`config.mk`:
```
export PLATFORM = asap7
export DESIGN_NAME = wsg_scheduler_flat
export DESIGN_NICKNAME = d
export VERILOG_FILES = /design/src/rtl/wsg_scheduler_if.sv /design/src/rtl/wsg_scheduler.sv /design/src/flat_wrapper.sv
export SDC_FILE = /design/constraint.sdc
export NUM_CORES = 1
export LEC_CHECK = 0
export BUFFER_PORTS_ARGS = -buffer_cell BUFx2_ASAP7_75t_R
export CAP_MARGIN = 10
export CORE_ASPECT_RATIO = 0.7
export CORE_MARGIN = 1.5
export CORE_UTILIZATION = 35
export CORNER = WC
export CTS_CLUSTER_DIAMETER = 8
export DETAILED_ROUTE_END_ITERATION = 7
export PLACE_DENSITY = 0.5
export SYNTH_ARGS = -nofsm -noshare
export SYNTH_HDL_FRONTEND = slang
export SYNTH_SLANG_ARGS = --single-unit
export TNS_END_PERCENT = 10
```
`constraint.sdc`:
```
# times in ps, capacitances in fF
create_clock -name clk -period 1140 [get_ports clk]
set_input_delay 228 -clock clk [delete_from_list [all_inputs] [get_ports clk]]
set_output_delay 228 -clock clk [all_outputs]
set_load 2 [all_outputs]
```
`src/rtl/wsg_scheduler_if.sv`:
```
`default_nettype none
// ============================================================================
// Module   : wsg_scheduler_if
// Purpose  : Bundles the sound-register write port, the wave PROM port and
//            the mixed-sample output of the wavetable scheduler.
// Signals  : wr_en/wr_addr/wr_data   register file write strobe, index, data
//            prom_rd/prom_addr       PROM clock enable pulse and address
//            prom_data_a/prom_data_b PROM A/B data, valid the cycle after rd
//            sample_out/sample_valid signed 10-bit mix and its update pulse
// Modports : master = host/PROM side, slave = scheduler
// Revision : 1.0  initial release
// ============================================================================
interface wsg_scheduler_if;
  logic       wr_en;
  logic [4:0] wr_addr;
  logic [3:0] wr_data;
  logic       prom_rd;
  logic [7:0] prom_addr;
  logic [3:0] prom_data_a;
  logic [3:0] prom_data_b;
  logic [9:0] sample_out;
  logic       sample_valid;

  modport master (
    output wr_en, wr_addr, wr_data, prom_data_a, prom_data_b,
    input  prom_rd, prom_addr, sample_out, sample_valid
  );

  modport slave (
    input  wr_en, wr_addr, wr_data, prom_data_a, prom_data_b,
    output prom_rd, prom_addr, sample_out, sample_valid
  );
endinterface
`default_nettype wire

```
`src/rtl/wsg_scheduler.sv`:
```
`default_nettype none
// ============================================================================
// Module   : wsg_scheduler
// Purpose  : Three-voice wavetable sound scheduler. Holds 32 x 4-bit sound
//            registers, advances one 20-bit phase accumulator per voice once
//            per output sample, fetches one PROM nibble per voice and mixes
//            volume-scaled, offset-removed samples into a signed 10-bit sum.
//            CLK_HZ/SAMPLE_HZ must be at least 16 so a frame (11 cycles)
//            always completes before the next one starts.
// Ports    : clk    rising-edge clock
//            reset  asynchronous, active-high reset
//            bus    wsg_scheduler_if.slave (register writes, PROM, samples)
// Revision : 1.0  initial release
// ============================================================================
module wsg_scheduler #(
  parameter int CLK_HZ    = 47828000,
  parameter int SAMPLE_HZ = 24000
) (
  input  wire logic         clk,
  input  wire logic         reset,
  wsg_scheduler_if.slave    bus
);

  localparam int c_DIV    = CLK_HZ / SAMPLE_HZ;
  localparam int c_TICK_W = $clog2(c_DIV);
  localparam logic [c_TICK_W-1:0] c_TICK_MAX = c_TICK_W'(c_DIV - 1);

  typedef enum logic [2:0] {
    S_IDLE = 3'd0,
    S_ADDR = 3'd1,
    S_WAIT = 3'd2,
    S_ACC  = 3'd3,
    S_OUT  = 3'd4
  } state_t;

  // Sound register file
  logic [31:0][3:0]    r_regs;

  // Scheduler state
  state_t              r_state;
  logic [c_TICK_W-1:0] r_tick;
  logic                r_frame;
  logic [1:0]          r_voice;
  logic signed [9:0]   r_acc;
  logic [2:0][19:0]    r_phase;
  logic                r_prom_rd;
  logic [7:0]          r_prom_addr;
  logic [9:0]          r_sample;
  logic                r_valid;

  // Per-voice decoded register fields
  logic [2:0][3:0]     w_wave;
  logic [2:0][3:0]     w_vol;
  logic [2:0][3:0]     w_low;
  logic [2:0][19:0]    w_freq;

  logic                w_sel_b;
  logic [3:0]          w_s;
  logic signed [4:0]   w_diff;
  logic signed [9:0]   w_term;
  logic [1:0]          w_next_voice;
  logic                w_unused;

  always_ff @(posedge clk or posedge reset) begin
    if (reset) begin
      r_regs <= '0;
    end else if (bus.wr_en) begin
      r_regs[bus.wr_addr] <= bus.wr_data;
    end
  end

  // Voice v uses registers at offset 5*v; only voice 0 has a low freq nibble.
  for (genvar gv = 0; gv < 3; gv++) begin : g_voice
    localparam int c_OFF = 5 * gv;
    if (gv == 0) begin : g_low
      assign w_low[gv] = r_regs[16];
    end else begin : g_no_low
      assign w_low[gv] = 4'h0;
    end
    assign w_wave[gv] = r_regs[5 + c_OFF];
    assign w_vol[gv]  = r_regs[21 + c_OFF];
    assign w_freq[gv] = {r_regs[20 + c_OFF], r_regs[19 + c_OFF],
                         r_regs[18 + c_OFF], r_regs[17 + c_OFF], w_low[gv]};
  end

  // Registers without a function here stay writable but are never decoded.
  assign w_unused = ^{r_regs[14:11], r_regs[9:6], r_regs[4:0]};

  // Remove the PROM's mid-scale offset of 7 and scale by volume. The product
  // always fits in 8 bits signed (-105..+120); it is formed directly at the
  // accumulator width so it is already sign-extended.
  assign w_sel_b      = w_wave[r_voice][3];
  assign w_s          = w_sel_b ? bus.prom_data_b : bus.prom_data_a;
  assign w_diff       = $signed({1'b0, w_s}) - 5'sd7;
  assign w_term       = $signed({6'b0, w_vol[r_voice]}) *
                        $signed({{5{w_diff[4]}}, w_diff});
  assign w_next_voice = r_voice + 2'd1;

  // prom_rd/prom_addr and sample_valid/sample_out are registered, so they are
  // loaded on the transition into ADDR/OUT respectively.
  always_ff @(posedge clk or posedge reset) begin
    if (reset) begin
      r_state     <= S_IDLE;
      r_tick      <= '0;
      r_frame     <= 1'b0;
      r_voice     <= 2'd0;
      r_acc       <= '0;
      r_phase     <= '0;
      r_prom_rd   <= 1'b0;
      r_prom_addr <= 8'h00;
      r_sample    <= 10'h000;
      r_valid     <= 1'b0;
    end else begin
      // r_frame marks the cycle in which the tick counter has just wrapped.
      r_tick    <= (r_tick == c_TICK_MAX) ? '0 : r_tick + c_TICK_W'(1);
      r_frame   <= (r_tick == c_TICK_MAX);
      r_prom_rd <= 1'b0;
      r_valid   <= 1'b0;

      case (r_state)
        S_IDLE: begin
          r_voice <= 2'd0;
          r_acc   <= '0;
          if (r_frame) begin
            r_state     <= S_ADDR;
            r_prom_rd   <= 1'b1;
            r_prom_addr <= {w_wave[0][2:0], r_phase[0][17:13]};
          end
        end

        S_ADDR: r_state <= S_WAIT;

        S_WAIT: r_state <= S_ACC;

        S_ACC: begin
          r_acc            <= r_acc + w_term;
          r_phase[r_voice] <= r_phase[r_voice] + w_freq[r_voice];
          if (r_voice != 2'd2) begin
            // The next voice's phase is untouched this cycle, so its
            // pre-update value is what the address uses.
            r_voice     <= w_next_voice;
            r_state     <= S_ADDR;
            r_prom_rd   <= 1'b1;
            r_prom_addr <= {w_wave[w_next_voice][2:0],
                            r_phase[w_next_voice][17:13]};
          end else begin
            r_state  <= S_OUT;
            r_sample <= r_acc + w_term;
            r_valid  <= 1'b1;
          end
        end

        S_OUT: r_state <= S_IDLE;

        default: r_state <= S_IDLE;
      endcase
    end
  end

  assign bus.prom_rd      = r_prom_rd;
  assign bus.prom_addr    = r_prom_addr;
  assign bus.sample_out   = r_sample;
  assign bus.sample_valid = r_valid;

endmodule
`default_nettype wire

```
`src/flat_wrapper.sv`:
```
// flat-port wrapper written by rule: the top's interface ports become plain ports
module wsg_scheduler_flat 
#(
  parameter int CLK_HZ    = 47828000,
  parameter int SAMPLE_HZ = 24000
)
  (clk, reset, bus_wr_en, bus_wr_addr, bus_wr_data, bus_prom_data_a, bus_prom_data_b, bus_prom_rd, bus_prom_addr, bus_sample_out, bus_sample_valid);
  wsg_scheduler_if bus_i ();
  input  wire logic clk;
  input  wire logic reset;
  input wire logic [$bits(bus_i.wr_en)-1:0] bus_wr_en;
  input wire logic [$bits(bus_i.wr_addr)-1:0] bus_wr_addr;
  input wire logic [$bits(bus_i.wr_data)-1:0] bus_wr_data;
  input wire logic [$bits(bus_i.prom_data_a)-1:0] bus_prom_data_a;
  input wire logic [$bits(bus_i.prom_data_b)-1:0] bus_prom_data_b;
  output wire logic [$bits(bus_i.prom_rd)-1:0] bus_prom_rd;
  output wire logic [$bits(bus_i.prom_addr)-1:0] bus_prom_addr;
  output wire logic [$bits(bus_i.sample_out)-1:0] bus_sample_out;
  output wire logic [$bits(bus_i.sample_valid)-1:0] bus_sample_valid;
  assign bus_i.wr_en = bus_wr_en;
  assign bus_i.wr_addr = bus_wr_addr;
  assign bus_i.wr_data = bus_wr_data;
  assign bus_i.prom_data_a = bus_prom_data_a;
  assign bus_i.prom_data_b = bus_prom_data_b;
  assign bus_prom_rd = bus_i.prom_rd;
  assign bus_prom_addr = bus_i.prom_addr;
  assign bus_sample_out = bus_i.sample_out;
  assign bus_sample_valid = bus_i.sample_valid;
  wsg_scheduler #(.CLK_HZ(CLK_HZ), .SAMPLE_HZ(SAMPLE_HZ)) u_core (.clk(clk), .reset(reset), .bus(bus_i));
endmodule
```
After elaboration in Yosys (flattened, before gate mapping)
Index checks and enable logic that the tools add are counted.
Storage, ports and cells
  output and inout bits: 20
  flip-flop bits (word level): 235
  input port bits: 20
  word-level logic and storage cells: 104
Cells by class
  $add $sub $neg: 5
  magnitude comparators: 5
  multipliers: 1
  reduce and logical (&&, ||, !) cells: 7
  multiplexer cells: 34
  bitwise logic cells: 1
  equality and inequality tests: 7
Operator list (number)
  bitwise mux 128 bit: 1
  binary-select mux 20 bit (select 2 bit): 3
  bitwise mux 60 bit: 1
  two-way mux 20 bit: 3
  demux 20 bit (select 2 bit): 1
  binary-select mux 4 bit (select 2 bit): 3
  adder 20 bit: 1
  demux 4 bit (select 5 bit): 1
  one-hot mux 10 bit (2 select lines): 1
  two-way mux 18 bit: 1
  two-way mux 4 bit: 4
  two-way mux 8 bit: 2
  one-hot mux 8 bit (2 select lines): 1
  one-hot mux 3 bit (4 select lines): 1
  adder 11 x 1 -> 11 bit, second input constant: 1
  == test 11 bit, second input constant: 1
  two-way mux 11 bit: 1
  adder 10 bit: 1
  multiplier 5 x 5 -> 10 bit: 1
  two-way mux 3 bit: 3
  == test 3 x 2 -> 1 bit, second input constant: 2
  < comparator 2 x 3 -> 1 bit, second input constant: 2
  < comparator 5 x 6 -> 1 bit, second input constant: 1
  >= comparator 5 x 1 -> 1 bit, second input constant: 1
  16 further kinds: 22

Logic depth before layout (Yosys ltp)
  depth in word-level cells: 7
  depth in mapped cells: 28
  gate-level depth less buffers: 24

Worst setup path after synthesis
No wires, ideal clock.
  path type: register to register
  start: register u_core.r_voice[0]
  end: register u_core.r_phase[37] (netlist bit)
  period minus slack after synthesis: 1185.0 ps
  path buffers: 4
  arrival: 1150.7 ps
  library setup time: 34.3 ps
  required time: 1105.7 ps
  setup slack: -45.0 ps
  stages on the path, launching flop included: 29
  path through: DFFASRHQNx1 > INVx2 > BUFx2 > BUFx2 > BUFx2 > BUFx2 > AO21x1 > OAI22x1 > FAx1 > FAx1 > INVx1 > FAx1 > INVx1 > AO32x1 > AND3x1 > OA221x2 > OAI21x1 > MAJx2 > AO21x1 > OA21x2 > OA22x2 > FAx1 > INVx1 > FAx1 > INVx1 > FAx1 > XOR2x2 > XNOR2x2 > OA21x2
Between the ends
  cells in the longest elaborated chain, start to end: 5
  elaborated cells between the ends (all ways): 11
  classes of those cells: add/sub (1); order compare (2); mux (7); reduce/logical (1)
Ends and longest elaborated chain
  start, declared: RTL line wsg_scheduler.sv:43  | logic [1:0] r_voice;
  start signal, assigned: RTL line wsg_scheduler.sv:141  | r_voice <= w_next_voice;
  parallel branches: the longest is 4 deep, another holds adder 20 bit
  bitwise mux 60 bit (*): RTL line wsg_scheduler.sv:137  | r_phase[r_voice] <= r_phase[r_voice] + w_freq[r_voice];
  end signal, assigned by index: RTL line wsg_scheduler.sv:137
  end, declared: RTL line wsg_scheduler.sv:45  | logic [2:0][19:0] r_phase;
Every way passes the cells marked *. The select of a mux whose other input is x is not followed.
A chain may end at the register's enable or synchronous reset.

Worst setup path after layout
  start: register u_core.r_voice[0]
  end: register u_core.r_acc[9]
Between the ends
  cells in the longest elaborated chain, start to end: 7
  elaborated cells between the ends (all ways): 9
  classes of those cells: add/sub (2); mul (1); mux (6)
Ends and longest elaborated chain
  binary-select mux 4 bit (select 2 bit): RTL line wsg_scheduler.sv:92  | assign w_sel_b = w_wave[r_voice][3];
  two-way mux 4 bit (implied by the code): RTL line wsg_scheduler.sv:92
  two-way mux 4 bit: RTL line wsg_scheduler.sv:93  | assign w_s = w_sel_b ? bus.prom_data_b : bus.prom_data_a;
  subtractor 4 x 3 -> 5 bit: RTL line wsg_scheduler.sv:94  | assign w_diff = $signed({1'b0, w_s}) - 5'sd7;
  multiplier 5 x 5 -> 10 bit (*): RTL line wsg_scheduler.sv:95  | assign w_term = $signed({6'b0, w_vol[r_voice]}) *
  adder 10 bit (*): RTL line wsg_scheduler.sv:136  | r_acc <= r_acc + w_term;
  one-hot mux 10 bit (2 select lines) (*): RTL line wsg_scheduler.sv:120  | case (r_state)
  end signal, assigned: RTL line wsg_scheduler.sv:136
  end, declared: RTL line wsg_scheduler.sv:44  | logic signed [9:0] r_acc;
Mark *: on every way between the ends. The rest lies on a longest branch, timed or not. The select of a mux whose other input is x is not followed.

==> metrics <==
synth top area cells DFFASRHQNx1, OA21x2, NAND2x1; wl on M2 1671 um; Overflow after GRT 0; crit-path max FO 5; HP Class reg2reg; CTS Buffer Depth 2; Worst-path clk slew between 15 and 20 ps; DR vias slightly above 10000; FILL cells 2112; total clock sinks 169; worst stage delay on the critical path 112 ps; WL final 3300 um; DR pass1 iterations 4; clk root buf BUFx8; Placeable Area 420.7 um^2; Max IR drop VDD 1.594 mV; min Tclk post-route 1131 ps; IO buf count 39; most frequent cells in the layout DFFASRHQNx1, TIEHIx1, NAND2x1, OA21x2, BUFx2; Layout area overhead 13.80%; LEAKAGE 1908 nW; ant diodes 0; fin cells 1397; pin count of the biggest net entering global routing 79; Remaining DRCs 0; status completed; WS Path Type reg2reg; Most common cell on crit path FAx1; Max-slew headroom 14.92%; Final ANT Viol Nets 0; Worst-Margin Slew 272.3 ps; Inserted Clock Buffers 17; Cells after Synth between 1000 and 1500; top-area cell type share of the netlist area 42.54%; Finish-stage setup viols 0; GPL Wtd Cong around 0.56; sequential share of the synthesized area 42.54%; Final HPWL DP around 2300 um; Synth Register Bits 169; number of placed instances, taps included between 1000 and 1500; Cell Area, Synth 150.6 um^2; Power Density 2482 mW/mm^2; asr flop ratio synth 100.0%; Final Total Pwr ~0.00043 W; Synth cell types 40; all-layer global routing usage 7.234%; CTS tree built; vias in the first global route 8851; first-pass GRT wire length 5087 um; multi-input logic area between 70 and 80 um^2; Max Slew Vio Count 0; Arrival @ worst endpoint 1204 ps; Main synth FF type DFFASRHQNx1; max cap viols 0; RSZ-0062 raised after global routing true; row count 63; crit path cell chain AND2x2 > AOI211x1 > OA211x2 > BUFx6f > AOI211x1 > OR2x2 > AO32x1 > INVx1 > OA21x2 > FAx1 > BUFx3 > FAx1 > FAx1 > BUFx3 > FAx1 > OAI22x1 > MAJx2 > INVx1 > OA22x2 > XNOR2x2 > OAI22x1; DR WL M4 between 200 and 250 um; Final period util 99.18%; Initial Util 35.80%; die area 565.7 um^2; Hold Slack about 84 ps; critical path's slowest cell DFFASRHQNx1; Worst Skew 8.829 ps; post-layout util 40.74%; Die H approximately 20 um; CP Launch Type flip-flop; # IOs 40; fmax 884.4 MHz; critical path required time 1214 ps; endpoints failing hold 0; register area 64.06 um^2; M3 WL between 1000 and 1500 um; Die W approximately 28 um; Iteration-0 DRC Markers around 240; setup slack after layout 9.344 ps; Post-CTS Hold Buffers 0; kind of end point of the critical path flip-flop; syn_area_per_cell ~0.14 um^2; Clk Latency, worst-skew pair 117 ps; drt wl/cell around 2.4 um; htree depth 4; Yosys warning count 1; largest area contributor in the netlist DFFASRHQNx1; Vias/cell between 7 and 8; share of cells above drive strength 1 34.93%; fin nets 1299; Place WS -25.79 ps
-- report_power, final --
part	internal (W)	total, W	switching (W)
sequential	0.000113	0.000122	0.00000809
combinational	0.0000769	0.000150	0.0000713
clock	0.0000968	0.000154	0.0000573
-- cells in the mapped netlist, drive strengths merged, types with 2 or more instances --
cell type	number
OR2	14
XOR2	16
AND2	65
OR5	3
NOR2	26
NAND2	146
OA222	8
OAI21	19
AO21	56
AOI211	3
OA211	11
OA22	5
MAJ	11
INV	81
XNOR2	40
OA31	2
AOI21	25
FA	18
OAI22	10
BUF	68
OA21	132
DFFASRHQN	169
AND3	24
AND4	6
AO211	5
OR4	12
OR3	41
NAND3	3
AO22	4
AO32	13
-- worst paths after layout --
check	from	end	depth (start not counted)	slack, ps
min in group asynchronous	reset	u_core.r_regs[73]$_DFFE_PP0P_	2	162
worst max register to register	u_core.r_voice[0]$_DFFE_PP0P_	u_core.r_acc[9]$_DFFE_PP0P_	21	9
worst max-delay path	u_core.r_voice[0]$_DFFE_PP0P_	u_core.r_acc[9]$_DFFE_PP0P_	21	9
worst min-delay path	u_core.r_phase[4]$_DFFE_PP0P_	u_core.r_phase[4]$_DFFE_PP0P_	1	84
max in group asynchronous	reset	u_core.r_phase[11]$_DFFE_PP0P_	3	733
worst min register to register	u_core.r_phase[4]$_DFFE_PP0P_	u_core.r_phase[4]$_DFFE_PP0P_	1	84
-- worst max-delay path: cells and delay by family, from the launching register on --
kind            cells  cell delay, ps
simple gates        2              96
compound gates      8             305
buf+inv             5             136
xor+xnor            1              57
fa+ha+maj           5             380
flops               1             112
-- area by class of cell --
| cell class | instances | area share [%] |
|---|---|---|
| well taps | 126 | 2.144 |
| inverters | 81 | 2.118 |
| clock inverters | 4 | 0.2212 |
| clock buffers | 25 | 3.845 |
| flip-flops and latches | 169 | 37.38 |
| tie cells | 169 | 4.313 |
| repair buffers | 102 | 4.713 |
| multi-input cells | 721 | 45.27 |
-- flip-flops by register name, summed over array words and instances (netlist names) --
name and cells:
u_core.r_regs 70, u_core.r_phase 52, u_core.r_tick 11, u_core.bus.sample_out 10
u_core.r_acc 10, u_core.bus.prom_addr 8, u_core.r_state 3, u_core.r_voice 2
u_core.bus.prom_rd 1, u_core.bus.sample_valid 1, u_core.r_frame 1
-- cell families (layout without fill, tap and decap cells) --
| logic type | after synthesis | after routing | synth area share, % |
|---|---|---|---|
| compound gates | 296 | 296 | 22.01 |
| simple gates | 340 | 340 | 20.13 |
| buf+inv | 149 | 212 | 5.924 |
| fa+ha+maj | 29 | 29 | 3.398 |
| xor+xnor | 56 | 56 | 5.973 |
| flops | 169 | 169 | 42.54 |
| other cells | 1 | 169 | 0.02904 |
-- metal layers --
layer	GRT usage (%)	share of wire (%)
M6	0	0
M7	0	0
M5	1.302	1.5
M2	20.61	51
M4	2.165	6.3
M3	11.75	41
-- per-stage QoR --
stage / cell area, um^2 / setup TNS [ps]
2_1_floorplan: 158.3 / 0
3_3_place_gp: 164.0 / 0
3_5_place_dp: 164.0 / -50.11
4_1_cts: 171.0 / 0
5_1_grt: 171.4 / -131.7
6_report: 171.4 / 0
-- repair_timing --
action / in CTS / in global routing
setup buffers: 0 / 3
gates resized for setup: 0 / 5
setup endpoints to repair: 0 / 10
No activity file was read; power rests on OpenSTA's default activity.
